$ cat src/rtl/set_mode_ctrl_pkg.sv
// set_mode_ctrl_pkg
//   Shared definitions for the set-mode controller and the clock/alarm setters:
//   mode state encoding, set-select codes, default timing parameters and the
//   cyclic mode-advance helper.
package set_mode_ctrl_pkg;

  typedef enum logic [2:0] {
    ST_NORMAL   = 3'd0,
    ST_CLK_HOUR = 3'd1,
    ST_CLK_MIN  = 3'd2,
    ST_ALM_HOUR = 3'd3,
    ST_ALM_MIN  = 3'd4
  } mode_state_e;

  localparam logic [1:0] SEL_NONE = 2'b00;
  localparam logic [1:0] SEL_HOUR = 2'b01;
  localparam logic [1:0] SEL_MIN  = 2'b10;

  localparam int DEF_DEBOUNCE_MS     = 20;
  localparam int DEF_TIMEOUT_MS      = 10000;
  localparam int DEF_CONFIRM_HOLD_MS = 1100;

  // One step of the mode cycle NORMAL -> CLK_HOUR -> CLK_MIN -> ALM_HOUR -> ALM_MIN -> NORMAL.
  function automatic mode_state_e next_mode(input mode_state_e s);
    case (s)
      ST_NORMAL:   return ST_CLK_HOUR;
      ST_CLK_HOUR: return ST_CLK_MIN;
      ST_CLK_MIN:  return ST_ALM_HOUR;
      ST_ALM_HOUR: return ST_ALM_MIN;
      default:     return ST_NORMAL;
    endcase
  endfunction

endpackage

$ cat src/rtl/key_debounce.sv
// key_debounce
//   Two-flop synchronizer, tick-sampled debounce counter and press pulse for
//   one raw push button.
//   Ports:
//     i_clk    system clock
//     i_rst    synchronous active-high reset
//     i_tick   1 kHz sampling strobe (one i_clk cycle wide)
//     i_key    raw asynchronous key, active-high
//     o_press  one-cycle pulse, high in the cycle whose closing edge takes the
//              debounced level from 0 to 1; release produces nothing
module key_debounce
  import set_mode_ctrl_pkg::*;
#(
  parameter int DEBOUNCE_MS = DEF_DEBOUNCE_MS
) (
  input  logic i_clk,
  input  logic i_rst,
  input  logic i_tick,
  input  logic i_key,
  output logic o_press
);

  // Counter only has to hold DEBOUNCE_MS-1; it restarts instead of reaching DEBOUNCE_MS.
  localparam int CNT_W = (DEBOUNCE_MS > 1) ? $clog2(DEBOUNCE_MS) : 1;
  localparam logic [CNT_W-1:0] CNT_LAST = CNT_W'(DEBOUNCE_MS - 1);

  logic             r_sync1;
  logic             r_sync2;
  logic             r_level;
  logic [CNT_W-1:0] r_cnt;
  logic             w_differ;
  logic             w_accept;

  assign w_differ = (r_sync2 != r_level);
  // The DEBOUNCE_MS-th consecutive differing sample flips the level.
  assign w_accept = i_tick && w_differ && (r_cnt == CNT_LAST);
  assign o_press  = w_accept && !r_level;

  always_ff @(posedge i_clk) begin
    if (i_rst) begin
      r_sync1 <= 1'b0;
      r_sync2 <= 1'b0;
      r_level <= 1'b0;
      r_cnt   <= '0;
    end else begin
      r_sync1 <= i_key;
      r_sync2 <= r_sync1;
      if (i_tick) begin
        if (!w_differ) begin
          r_cnt <= '0;
        end else if (w_accept) begin
          r_level <= ~r_level;
          r_cnt   <= '0;
        end else begin
          r_cnt <= r_cnt + CNT_W'(1);
        end
      end
    end
  end

endmodule

$ cat src/rtl/set_mode_ctrl.sv
// set_mode_ctrl
//   Two-button set-mode controller for the clock: the mode key steps through
//   clock hour/minute and alarm hour/minute setting, the confirm key raises a
//   timed confirm level for the setters, and an idle timeout returns to NORMAL.
//   Ports:
//     clk_50m           system clock (only clock)
//     cr                synchronous active-high reset
//     tick_1k           one-cycle 1 kHz enable strobe
//     key_mode          raw mode button, active-high
//     key_confirm       raw confirm button, active-high
//     clock_set_select  00 none, 01 clock hour, 10 clock minute
//     alarm_set_select  00 none, 01 alarm hour, 10 alarm minute
//     confirm           adjust/confirm level to the setters
//     set_active        high in any state other than NORMAL
module set_mode_ctrl
  import set_mode_ctrl_pkg::*;
#(
  parameter int DEBOUNCE_MS     = DEF_DEBOUNCE_MS,
  parameter int TIMEOUT_MS      = DEF_TIMEOUT_MS,
  parameter int CONFIRM_HOLD_MS = DEF_CONFIRM_HOLD_MS
) (
  input  logic       clk_50m,
  input  logic       cr,
  input  logic       tick_1k,
  input  logic       key_mode,
  input  logic       key_confirm,
  output logic [1:0] clock_set_select,
  output logic [1:0] alarm_set_select,
  output logic       confirm,
  output logic       set_active
);

  localparam int HOLD_W = $clog2(CONFIRM_HOLD_MS + 1);
  localparam int TO_W   = $clog2(TIMEOUT_MS + 1);
  localparam logic [HOLD_W-1:0] HOLD_LOAD = HOLD_W'(CONFIRM_HOLD_MS);
  localparam logic [TO_W-1:0]   TO_MAX    = TO_W'(TIMEOUT_MS);
  localparam logic [TO_W-1:0]   TO_LAST   = TO_W'(TIMEOUT_MS - 1);

  mode_state_e       r_state;
  mode_state_e       w_state_nxt;
  logic [HOLD_W-1:0] r_hold;
  logic [HOLD_W-1:0] w_hold_nxt;
  logic [TO_W-1:0]   r_to;
  logic [TO_W-1:0]   w_to_nxt;
  logic              w_mode_press;
  logic              w_conf_press;
  logic              w_timeout;

  key_debounce #(.DEBOUNCE_MS(DEBOUNCE_MS)) u_dbc_mode (
    .i_clk   (clk_50m),
    .i_rst   (cr),
    .i_tick  (tick_1k),
    .i_key   (key_mode),
    .o_press (w_mode_press)
  );

  key_debounce #(.DEBOUNCE_MS(DEBOUNCE_MS)) u_dbc_conf (
    .i_clk   (clk_50m),
    .i_rst   (cr),
    .i_tick  (tick_1k),
    .i_key   (key_confirm),
    .o_press (w_conf_press)
  );

  // Fires on the tick that would take the idle count to TIMEOUT_MS.
  assign w_timeout = tick_1k && (r_state != ST_NORMAL) && (r_to == TO_LAST);

  always_ff @(posedge clk_50m) begin
    if (cr) begin
      r_state <= ST_NORMAL;
      r_hold  <= '0;
      r_to    <= '0;
    end else begin
      r_state <= w_state_nxt;
      r_hold  <= w_hold_nxt;
      r_to    <= w_to_nxt;
    end
  end

  // Priority: mode press, then timeout, then confirm/tick bookkeeping.
  // A mode press swallows a coincident confirm press and a coincident timeout.
  always_comb begin
    w_state_nxt = r_state;
    w_hold_nxt  = r_hold;
    w_to_nxt    = r_to;
    if (w_mode_press) begin
      w_state_nxt = next_mode(r_state);
      w_hold_nxt  = '0;
      w_to_nxt    = '0;
    end else if (w_timeout) begin
      w_state_nxt = ST_NORMAL;
      w_hold_nxt  = '0;
      w_to_nxt    = '0;
    end else begin
      // Reload wins over a same-cycle decrement, so a re-press never leaves a gap.
      if (w_conf_press && (r_state != ST_NORMAL)) begin
        w_hold_nxt = HOLD_LOAD;
      end else if (tick_1k && (r_hold != '0)) begin
        w_hold_nxt = r_hold - HOLD_W'(1);
      end
      if ((r_state == ST_NORMAL) || w_conf_press) begin
        w_to_nxt = '0;
      end else if (tick_1k && (r_to != TO_MAX)) begin
        w_to_nxt = r_to + TO_W'(1);
      end
    end
  end

  always_comb begin
    clock_set_select = SEL_NONE;
    alarm_set_select = SEL_NONE;
    case (r_state)
      ST_CLK_HOUR: clock_set_select = SEL_HOUR;
      ST_CLK_MIN:  clock_set_select = SEL_MIN;
      ST_ALM_HOUR: alarm_set_select = SEL_HOUR;
      ST_ALM_MIN:  alarm_set_select = SEL_MIN;
      default:     ;
    endcase
  end

  assign confirm    = (r_hold != '0);
  assign set_active = (r_state != ST_NORMAL);

endmodule
$ cat config.mk
export PLATFORM = asap7
export DESIGN_NAME = set_mode_ctrl
export DESIGN_NICKNAME = d
export VERILOG_FILES = /design/src/rtl/set_mode_ctrl_pkg.sv /design/src/rtl/key_debounce.sv /design/src/rtl/set_mode_ctrl.sv
export SDC_FILE = /design/constraint.sdc
export NUM_CORES = 1
export LEC_CHECK = 0
export ABC_AREA = 1
export CAP_MARGIN = 20
export CORE_MARGIN = 1.5
export CORE_UTILIZATION = 40
export CORNER = WC
export DETAILED_ROUTE_END_ITERATION = 10
export DONT_BUFFER_PORTS = 1
export PLACE_DENSITY = 0.54
export SYNTH_ARGS = -nofsm -noshare
export SYNTH_HDL_FRONTEND = slang
export SYNTH_SLANG_ARGS = --single-unit
$ cat constraint.sdc
# times in ps, capacitances in fF
create_clock -name clk_50m -period 485 [get_ports clk_50m]
set_input_delay 72.75 -clock clk_50m [delete_from_list [all_inputs] [get_ports clk_50m]]
set_output_delay 72.75 -clock clk_50m [all_outputs]
set_load 0.5 [all_outputs]
Word-level counts from Yosys, hierarchy flattened --
Cells that the tools add are included.
Cells by class: equal/unequal tests 10, reductions and logical operators 24, bitwise operators 2, add/sub/neg operators 4, mux-type cells 11
Operators by type and width (count):
- $mux 11 | 2
- $mux 5 | 4
- $add 14x1->14 const B | 1
- $eq 14x14->1 const B | 1
- $ne 14x14->1 const B | 1
- $pmux 3 s4 | 1
- $logic_and 1x1->1 | 11
- $reduce_bool 11->1 | 1
- $sub 11x1->11 const B | 1
- $add 5x1->5 const B | 2
- $eq 5x5->1 const B | 2
- $pmux 2 s2 | 2
- $reduce_or 4->1 | 2
- $eq 3x2->1 const B | 2
- $mux 3 | 2
- $reduce_and 3->1 | 2
- $reduce_bool 2->1 | 2
- $eq 3x1->1 const B | 1
- $eq 3x3->1 const B | 1
- $logic_not 3->1 | 1
- $reduce_bool 3->1 | 1
- $reduce_or 3->1 | 1
- $logic_not 1->1 | 2
- $ne 1x1->1 | 2
- other kinds (2) | 3
Word-level totals: bits in registers 44, bits of input ports 5, logic and storage cells 63, output and inout port bits 6

Logic depth before layout (Yosys ltp) --
Gate-level depths: netlist (run 1).
depth in word-level cells 6, gate-level depth with buffers 9

Hierarchy --
From an unflattened synthesis (run 1), not the netlist that was laid out.
Unflattened totals: cells, all modules 303, area, all modules 39.658 µm²
By module, submodules not included:
- set_mode_ctrl | area an instance 27.527 µm², cells each 217, seq. area each 8.165 µm², instances 1
- key_debounce | area an instance 6.065 µm², cells each 43, seq. area each 2.333 µm², instances 2

Least setup slack after synthesis (run 1) --
OpenSTA, ideal clock, no wires.
kind reg-to-reg, start point register r_to[0], end point register r_to[1], slack 75.0 ps, path buffers 1, stages on the path, launching flop included 8, arrival time 380.0 ps, cell sequence DFFHQNx1 > NOR2x1 > NAND2x1 > NOR2x1 > AOI21x1 > NAND3x2 > BUFx12f > AOI21x1
On the way: cells in the longest elaborated chain, start to end 3, elaborated cells between the ends (all ways) 6, classes of those cells add/sub: 1; eq/ne: 2; reduce/logical: 3
Ends and longest elaborated chain:
- start: declaration | line set_mode_ctrl.sv:43 | logic [TO_W-1:0] r_to;
- start signal: assignment | line set_mode_ctrl.sv:76 | r_to <= w_to_nxt;
- parallel branches: the longest is 3 deep, another holds $add 14x1->14
Several ways; the timed one is not identified. A chain may end at the register's enable or synchronous reset.

Worst setup path in the final report (run 1) --
start point register r_hold[4], end point output confirm
On the way: cells in the longest elaborated chain, start to end 1
Ends and longest elaborated chain:
- start: declaration | line set_mode_ctrl.sv:41 | logic [HOLD_W-1:0] r_hold;
- start signal: assignment | line set_mode_ctrl.sv:75 | r_hold <= w_hold_nxt;
- $reduce_bool 11->1 | line set_mode_ctrl.sv:121 | assign confirm = (r_hold != '0);
- end: declaration | line set_mode_ctrl.sv:29 | output logic confirm,
Every way passes these cells.

==> flow_summary.yaml, run 1 <==
sta:
  final.setup.tns_ps: 0
  slew_viol_final: 0
  fin_crit_sh_pct: 92.5
  setup_viol: 0
  rsz0062_at_grt: "no"
  worst_pin_slew_ps: 174
  max_freq_mhz: 2230
  whs_ps: 10.1
  slew_headroom_pct: 45.6
  fin_crit_ps: 449
  finalClockSkew_ps: 8.12
  hold_viol: 0
layout:
  nNetsFinal: 303
  final_cell_mix: "DFFHQNx1, INVx1, NOR2x1"
  utilization_pct: 43.9
  design_area_um2: 39.8
  drive_gt1_share_pct: 24.1
  diodes: 0
  syn_to_final_growth_pct: 6.76
  n_fill_cell: 476
  layout_commonest_cell: "DFFHQNx1"
worst_setup_path:
  end_kind: "output port"
  rr_worst_depth: 7
  cp-startpoint: "r_hold[4]$_SDFFE_PP0P_"
  crit_arrival_ps: 376
  r2r_end: "r_to[9]$_SDFFE_PP0P_"
  path_max_fanout: 5
  r2r_start: "r_to[0]$_SDFFE_PP0P_"
  worst_setup_path_start_kind: "flop"
  crit_type: "reg -> out"
  endpoint: "confirm"
  crit_required_ps: 412
  r2r_setup_slack_ps: 41
drt:
  dr.pass1.iters: 2
  drt_wl_total_um: 545
  drc: 0
  via_per_inst: 5.86
  wl_per_cell_um: 1.48
  drtIter0Drc: 30
  antenna_left: 0
  num_vias: 2162
grt:
  grt_overflow: 0
  grtUsageTotal_pct: 4.39
  grt_pass1_vias: 2067
  grt_pass1_wl_um: 933
  grt_max_degree: 15
place:
  io_buffers: 0
  gp_congestion: 0.501
  detailedPlacementHpwl_um: 409
  place_area_um2: 38.7
logic_synthesis:
  synthArstFlopShare_pct: 0
  synthCells: 291
  synthTopCellsByArea: "DFFHQNx1, NOR2x1, NAND2x1"
  synth_seq_cells: 44
  synth_area_leader_cell: "DFFHQNx1"
  syn_area_um2: 37.3
  ys_warn_count: 1
  avgSynthCellArea_um2: 0.128
  synth_cell_types: 30
  ys.flop_type: "DFFHQNx1"
  yosysSeqAreaShare_pct: 34.4
  syn_nets: 296
  yosysTopAreaCellShare_pct: 34.4
cts:
  cts_buffers: 5
  htree_levels: 2
  clk_latency_ps: 83
  ctsRootBufferMaster: "BUFx2"
  clockBufferDepth: 2
  path_clk_slew_ps: 64
  cts_tree: "done"
  cts_setup_buffers: 0
  cts_sinks: 44
power_and_ir_drop:
  finalPower_uw: 243
  p_per_area_mw_per_mm2: 6110
  leakagePower_uw: 0.440
  ir_worst_vdd_v: 0.00255
floorplanning:
  die_y_um: 12.7
  io_pins: 11
  start_util_pct: 41.1
  dieWidth_um: 12.7
  rows: 35
  fp.coreArea_um2: 90.8
  dieArea_um2: 160
outcome:
  status: "completed"
hold_path:
  worstHoldPathType: "in -> reg"
  hp-start: "key_mode"
flow_run:
  drv_cap: 0
[cell families (layout without fill, tap and decap cells)]
kind of cell	Yosys count	count (layout)	share of synthesized area, %
AND/OR/NAND/NOR	130	130	36.7
AO/OA/AOI/OAI	55	55	16.1
buffers and inverters	49	57	7.23
flip-flops	44	44	34.4
XOR/XNOR	13	13	5.59
[registers in the layout (all words and copies together), names as in the netlist]
register	count
u_dbc_mode.r_level	1
u_dbc_mode.r_sync2	1
r_state	3
u_dbc_conf.r_sync1	1
u_dbc_conf.r_cnt	5
u_dbc_conf.r_level	1
r_hold	11
u_dbc_mode.r_cnt	5
r_to	14
u_dbc_mode.r_sync1	1
u_dbc_conf.r_sync2	1
[report_power, final]
| group | switching (uW) | internal (uW) |
|---|---|---|
| Combinational | 51.7 | 42.1 |
| Sequential | 7.22 | 99.6 |
| Clock | 27.5 | 14.9 |
[timing repair]
action / in CTS / in global routing
hold buffers: 4 / 2
endpoints found under the setup margin: 0 / 1
gates resized for setup: 0 / 1
endpoints found under the hold margin: 13 / 4
[per-layer routing]
metal | GRT usage (%) | wire length (um) | vias to the layer above
M1 | - | - | 930
M2 | 10.2 | 249 | 1176
M3 | 8.59 | 260 | 43
M4 | 1.34 | 21 | 13
M5 | 1.26 | 13 | 0
M6 | 0 | 0 | 0
M7 | 0 | 0 | -
[per-stage QoR]
| step | worst slack [ps] | instances |
|---|---|---|
| finish | 36.3 | 369 |
| global route | 10.2 | 369 |
| CTS | 14.3 | 367 |
| detailed placement | 45.1 | 355 |
| global placement | 48.4 | 355 |
| floorplan | 75.0 | 291 |
[layout make-up]
| type | instances | area [um2] | area share, % |
|---|---|---|---|
| clock inverters | 1 | 0.0729 | 0.183 |
| repair buffers | 8 | 0.627 | 1.57 |
| multi-input cells | 198 | 21.9 | 54.8 |
| clock buffers | 7 | 0.598 | 1.50 |
| flip-flops and latches | 44 | 12.8 | 32.2 |
| well taps | 70 | 2.04 | 5.12 |
| inverters | 41 | 1.82 | 4.57 |
[worst min-delay path by stage]
stage	endpoint	cells past startpoint
global route	u_dbc_mode.r_sync1$_SDFF_PP0_	2
CTS	u_dbc_mode.r_cnt[1]$_SDFFE_PP0P_	2
floorplan	u_dbc_conf.r_sync2$_SDFF_PP0_	1
global placement	r_state[1]$_SDFFE_PP0P_	1
detailed placement	r_state[1]$_SDFFE_PP0P_	1
finish	u_dbc_mode.r_sync1$_SDFF_PP0_	2
[critical path, stage by stage (launching register included)]
cell and delay, ps:
DFFHQNx1 112, AND2x2 49, AND2x2 36, NAND3x1 32, INVx1 28, NAND2x1 35
[Yosys cell counts (6+ instances only)]
cell type and number:
DFFHQNx1 44, INVx1 39, NOR2x1 35, NAND2x1 32, AOI21x1 20, AO21x1 14
AND2x2 13, AND3x1 10, OAI21x1 10, XOR2x2 10, NAND3x1 8, OA21x2 8
OR2x2 7, NOR3x1 6
Power figures use the tool's default switching activity.
==> inputs of run 2 (changes only) <==
CELL_PAD_IN_SITES_DETAIL_PLACEMENT = 0   (was unset)
CELL_PAD_IN_SITES_GLOBAL_PLACEMENT = 1   (was unset)
CORE_UTILIZATION = 51   (was 40)
PLACE_DENSITY = 0.79   (was 0.54)
==> flow_summary.yaml, run 2 (synthesis gave the netlist of run 1 again) <==
sta:
  setup_viol: 0
  fin_crit_sh_pct: 94.0
  max_freq_mhz: 2190
  final.setup.tns_ps: 0
  slew_headroom_pct: 46.1
  rsz0062_at_grt: "no"
  hold_viol: 0
  fin_crit_ps: 456
  worst_pin_slew_ps: 172
  finalClockSkew_ps: 10.6
  slew_viol_final: 0
floorplanning:
  start_util_pct: 52.3
  fp.coreArea_um2: 71.4
  dieWidth_um: 11.6
  io_pins: 11
  rows: 31
  dieArea_um2: 133
  die_y_um: 11.6
layout:
  layout_commonest_cell: "DFFHQNx1"
  drive_gt1_share_pct: 23.7
  nNetsFinal: 303
  utilization_pct: 56.0
  largest_reg_flops: 14
  diodes: 0
  reg_top3: "r_to: 14 flops, r_hold: 11 flops"
  top_register: "r_to"
  syn_to_final_growth_pct: 7.07
  final_cell_mix: "DFFHQNx1, INVx1, NOR2x1"
  finalNonFillerCells: 361
hold_path:
  min_path_cells: 2
  worstHoldPathType: "in -> reg"
worst_setup_path:
  cp-startpoint: "r_hold[0]$_SDFFE_PP0P_"
  crit_type: "reg -> out"
  rr_worst_depth: 7
  crit_arrival_ps: 383
  worst_setup_path_start_kind: "flop"
  cp_cell_sequence: "NAND2x1, NOR2x1, NAND3x1, INVx1, NAND2x1"
  endpoint: "confirm"
  r2r_start: "r_to[0]$_SDFFE_PP0P_"
  crit_required_ps: 412
  cpMaxStageDelayCell: "DFFHQNx1"
  r2r_end: "r_to[8]$_SDFFE_PP0P_"
  end_kind: "output port"
  path_max_fanout: 4
  cp_slowest_stage_delay_ps: 106
  r2r_setup_slack_ps: 36
  cp_common_cell: "NAND2x1"
place:
  dp_cells: 347
  io_buffers: 0
  gp_congestion: 0.536
  detailedPlacementHpwl_um: 390
drt:
  num_vias: 2120
  wl_per_cell_um: 1.49
  drc: 0
  drt_wl_total_um: 537
  dr.pass1.iters: 2
  via_per_inst: 5.87
  wl_m2_um: 234
  drtIter0Drc: 41
  antenna_left: 0
  wl_m3_um: 261
  wl_m4_um: 25
cts:
  path_clk_slew_ps: 66
  cts_buffers: 5
  cts_tree: "done"
  clockBufferDepth: 2
  ctsRootBufferMaster: "BUFx2"
  cts_sinks: 44
  clk_latency_ps: 84
  cts_setup_buffers: 0
  htree_levels: 2
outcome:
  status: "completed"
flow_run:
  drv_cap: 0
grt:
  grt_max_degree: 15
  grt_pass1_wl_um: 877
  grtUsageTotal_pct: 4.96
  grt_overflow: 0
  grt_pass1_vias: 1895
power_and_ir_drop:
  ir_worst_vdd_v: 0.00185
  leakagePower_uw: 0.450
  p_per_area_mw_per_mm2: 6530
## run 2: cell type report
| class | count | area [um2] |
|---|---|---|
| fill | 381 | 31.4 |
| sequential | 44 | 12.8 |
| multi-input combinational | 198 | 21.8 |
| inverter | 41 | 1.82 |
| clock inverter | 1 | 0.0729 |
| clock buffer | 7 | 1.01 |
| timing repair buffer | 8 | 0.627 |
| tap | 62 | 1.81 |
## run 2: stage by stage
step | hold WS (ps) | instance area [um2] | worst slack [ps] | power (uW)
floorplan | 71.1 | 37.3 | 75.0 | 196
global placement | 67.7 | 38.4 | 44.4 | 203
detailed placement | 67.2 | 38.4 | 43.5 | 203
CTS | 1.16 | 39.8 | 23.7 | 262
global route | 0.321 | 40.0 | 2.96 | 270
finish | 5.16 | 40.0 | 29.0 | 261
## run 2: critical path: cells and delay by family (launching register included)
kind | cells | cell delay, ps
buffers and inverters | 1 | 28
flip-flops | 1 | 106
AND/OR/NAND/NOR | 4 | 165
## run 2: report_power, final
part / total [uW] / switching, uW / internal, uW
clock network: 60.9 / 28.9 / 32.0
registers: 106 / 6.46 / 99.6
logic: 93.9 / 52.0 / 41.6
total: 261 / 87.4 / 173
## run 2: what timing repair did
item | 4_1_cts | 5_1_grt
hold endpoints to repair | 13 | 3
resized for setup | 0 | 0
hold buffers | 4 | 2
## run 2: worst min path at each step
stage | start | slack [ps] | to
4_1_cts | tick_1k | 1 | u_dbc_conf.r_cnt[1]$_SDFFE_PP0P_
6_report | tick_1k | 5 | u_dbc_mode.r_cnt[1]$_SDFFE_PP0P_
5_1_grt | tick_1k | 0.3 | u_dbc_mode.r_cnt[1]$_SDFFE_PP0P_
3_5_place_dp | cr | 67 | u_dbc_conf.r_sync2$_SDFF_PP0_
3_3_place_gp | cr | 68 | u_dbc_conf.r_sync2$_SDFF_PP0_
2_1_floorplan | u_dbc_conf.r_sync1$_SDFF_PP0_ | 71 | u_dbc_conf.r_sync2$_SDFF_PP0_
## run 2: per-layer routing
layer	GRT usage (%)	vias up	share of wire, %
M7	0	-	0
M6	0	0	0
M5	1.40	0	2.6
M4	1.63	12	4.7
M3	9.71	42	49
M2	11.4	1138	44
M1	-	928	-
==> inputs of run 3 (changes only) <==
CORE_MARGIN = 1   (was 1.5)
SYNTH_HIERARCHICAL = 1   (was unset)
SYNTH_MINIMUM_KEEP_SIZE = 0   (was unset)
==> flow_summary.yaml, run 3 <==
drt:
  wl_m4_um: 30
  num_vias: 2343
  antenna_left: 0
  drc: 0
  via_per_inst: 6.05
  drtIter0Drc: 39
  drt_wl_total_um: 542
  top_layer: "M5"
  wl_m2_um: 256
  dr.pass1.iters: 2
  wl_m3_um: 247
  wl_per_cell_um: 1.40
floorplanning:
  dieArea_um2: 117
  rows: 32
  die_y_um: 10.8
  start_util_pct: 52.5
  dieWidth_um: 10.8
  io_pins: 11
  fp.coreArea_um2: 75.6
layout:
  n_fill_cell: 405
  top_register: "r_to"
  syn_to_final_growth_pct: 9.82
  final_cell_mix: "DFFHQNx1, INVx1, NAND2x1"
  nNetsFinal: 327
  reg_top3: "r_to: 14 flops, r_hold: 11 flops"
  layout_commonest_cell: "DFFHQNx1"
  diodes: 0
  drive_gt1_share_pct: 27.6
  largest_reg_flops: 14
sta:
  finalClockSkew_ps: 9.71
  rsz0062_at_grt: "no"
  slew_headroom_pct: 53.0
  fin_crit_sh_pct: 94.7
  max_freq_mhz: 2180
  fin_crit_ps: 459
  final.setup.tns_ps: 0
  slew_viol_final: 0
  worst_pin_slew_ps: 150
  hold_viol: 0
  setup_viol: 0
cts:
  path_clk_slew_ps: 71
  cts_sinks: 44
  ctsRootBufferMaster: "BUFx2"
  clk_latency_ps: 85
  clockBufferDepth: 2
  cts_buffers: 5
  cts_tree: "done"
  htree_levels: 2
  cts_resized: 0
outcome:
  status: "completed"
grt:
  grt_overflow: 0
  grt_max_degree: 16
  grt_pass1_vias: 2196
  grtUsageTotal_pct: 6.28
  grt_pass1_wl_um: 942
logic_synthesis:
  synth_cell_types: 32
  yosysMostFrequentCell: "DFFHQNx1"
  synthTopCellsByArea: "DFFHQNx1, NAND2x1, AOI21x1"
  ys_warn_count: 34
  synth-compound-area-share_pct: 17.9
  avgSynthCellArea_um2: 0.131
  syn_area_um2: 39.7
  synth_seq_cells: 44
  synth_area_leader_cell: "DFFHQNx1"
  synthArstFlopShare_pct: 0
  synthCells: 303
  synth_comb_area_leader: "simple AND/OR/NAND/NOR gates"
  yosysSeqAreaShare_pct: 32.4
  syn_nets: 308
  synth.top_cells.by_count: "DFFHQNx1, INVx1, NAND2x1"
  synth_xor_area_share_pct: 3.71
  synth-adder-area-share_pct: 0
  ys.flop_type: "DFFHQNx1"
  yosys.area_share.simple_pct: 39.1
  yosysTopAreaCellShare_pct: 32.4
worst_setup_path:
  rr_worst_depth: 9
  worst_setup_path_start_kind: "flop"
  path_max_fanout: 5
  crit_arrival_ps: 524
  crit_required_ps: 549
  crit_type: "reg -> reg"
  end_kind: "flop"
flow_run:
  drv_cap: 0
power_and_ir_drop:
  finalPower_uw: 262
  p_per_area_mw_per_mm2: 6010
  ir_worst_vdd_v: 0.00260
  leakagePower_uw: 0.536
place:
  detailedPlacementHpwl_um: 407
  gp_congestion: 0.537
  io_buffers: 0
hold_path:
  worstHoldPathType: "in -> reg"
  min_path_cells: 3
-- run 3: cell count changes after synthesis, moves of 7 or more --
cell,before,now
AO21x1,14,6
NAND2x2,2,9
OAI21x1,10,19
AND3x4,0,8
-- run 3: power by group --
group	switching (uW)	total [uW]	internal (uW)	leakage, uW
sequential	8.59	108	98.9	0.114
clock	30.3	72.2	41.9	0.0263
combinational	45.3	82.1	36.4	0.397
total	84.1	262	177	0.536
-- run 3: cells by family after synthesis --
group | Yosys count
buffers and inverters | 48
and+or+nand+nor | 143
DFF | 44
xor gates and xnor gates | 9
AOI/OAI and AO/OA | 59
-- run 3: timing repair --
item                                    in CTS  in global routing
setup buffers                                0                  3
pin swaps                                    1                  1
gates cloned                                 0                  0
endpoints found under the setup margin       2                  6
hold buffers                                 7                  0
hold endpoints to repair                    15                  0
-- run 3: final timing paths --
path / slack (ps) / endpoint / from
setup / recovery: 26 / r_to[1]$_SDFFE_PP0P_ / u_dbc_mode/r_cnt[0]$_SDFFE_PP0P_
hold / removal: 5 / r_to[10]$_SDFFE_PP0P_ / tick_1k
setup reg to reg: 26 / r_to[1]$_SDFFE_PP0P_ / u_dbc_mode/r_cnt[0]$_SDFFE_PP0P_
hold reg to reg: 71 / u_dbc_mode/r_sync2$_SDFF_PP0_ / u_dbc_mode/r_sync1$_SDFF_PP0_
-- run 3: worst max-delay path, stage by stage, from the launching register on --
cell and delay, ps:
DFFHQNx1 118, NOR2x2 39, AND2x4 39, NAND3x1 31, NOR2x1 29, NOR2x1 24, OAI21x1 38, NOR2x2 25
BUFx2 47, AND3x2 47
-- run 3: metal layers --
| layer | track usage, % | vias to the layer above |
|---|---|---|
| M4 | 2.07 | 7 |
| M1 | - | 999 |
| M6 | 0 | 0 |
| M3 | 11.6 | 54 |
| M7 | 0 | - |
| M2 | 15.6 | 1283 |
| M5 | 1.30 | 0 |
-- run 3: layout make-up --
cell class / count / area (um2) / area share, %
clock buffer: 7 / 1.24 / 2.85
clock inverter: 1 / 0.102 / 0.234
inverter: 38 / 1.68 / 3.85
multi-input combinational: 211 / 24.1 / 55.3
sequential: 44 / 12.8 / 29.5
tap: 64 / 1.87 / 4.29
timing repair buffer: 22 / 1.75 / 4.02
-- run 3: through the flow --
step                cells  hold WS, ps  worst slack, ps  cell area [um2]  util (%)
floorplan             303         64.1             23.0             39.7         -
global placement      369         65.7             23.0             41.3      54.7
detailed placement    369         65.5             15.4             41.3      54.7
CTS                   384         1.30           0.0522             43.2      57.1
global route          387        0.534             3.39             43.6      57.6
finish                387         4.55             25.6             43.6      57.6
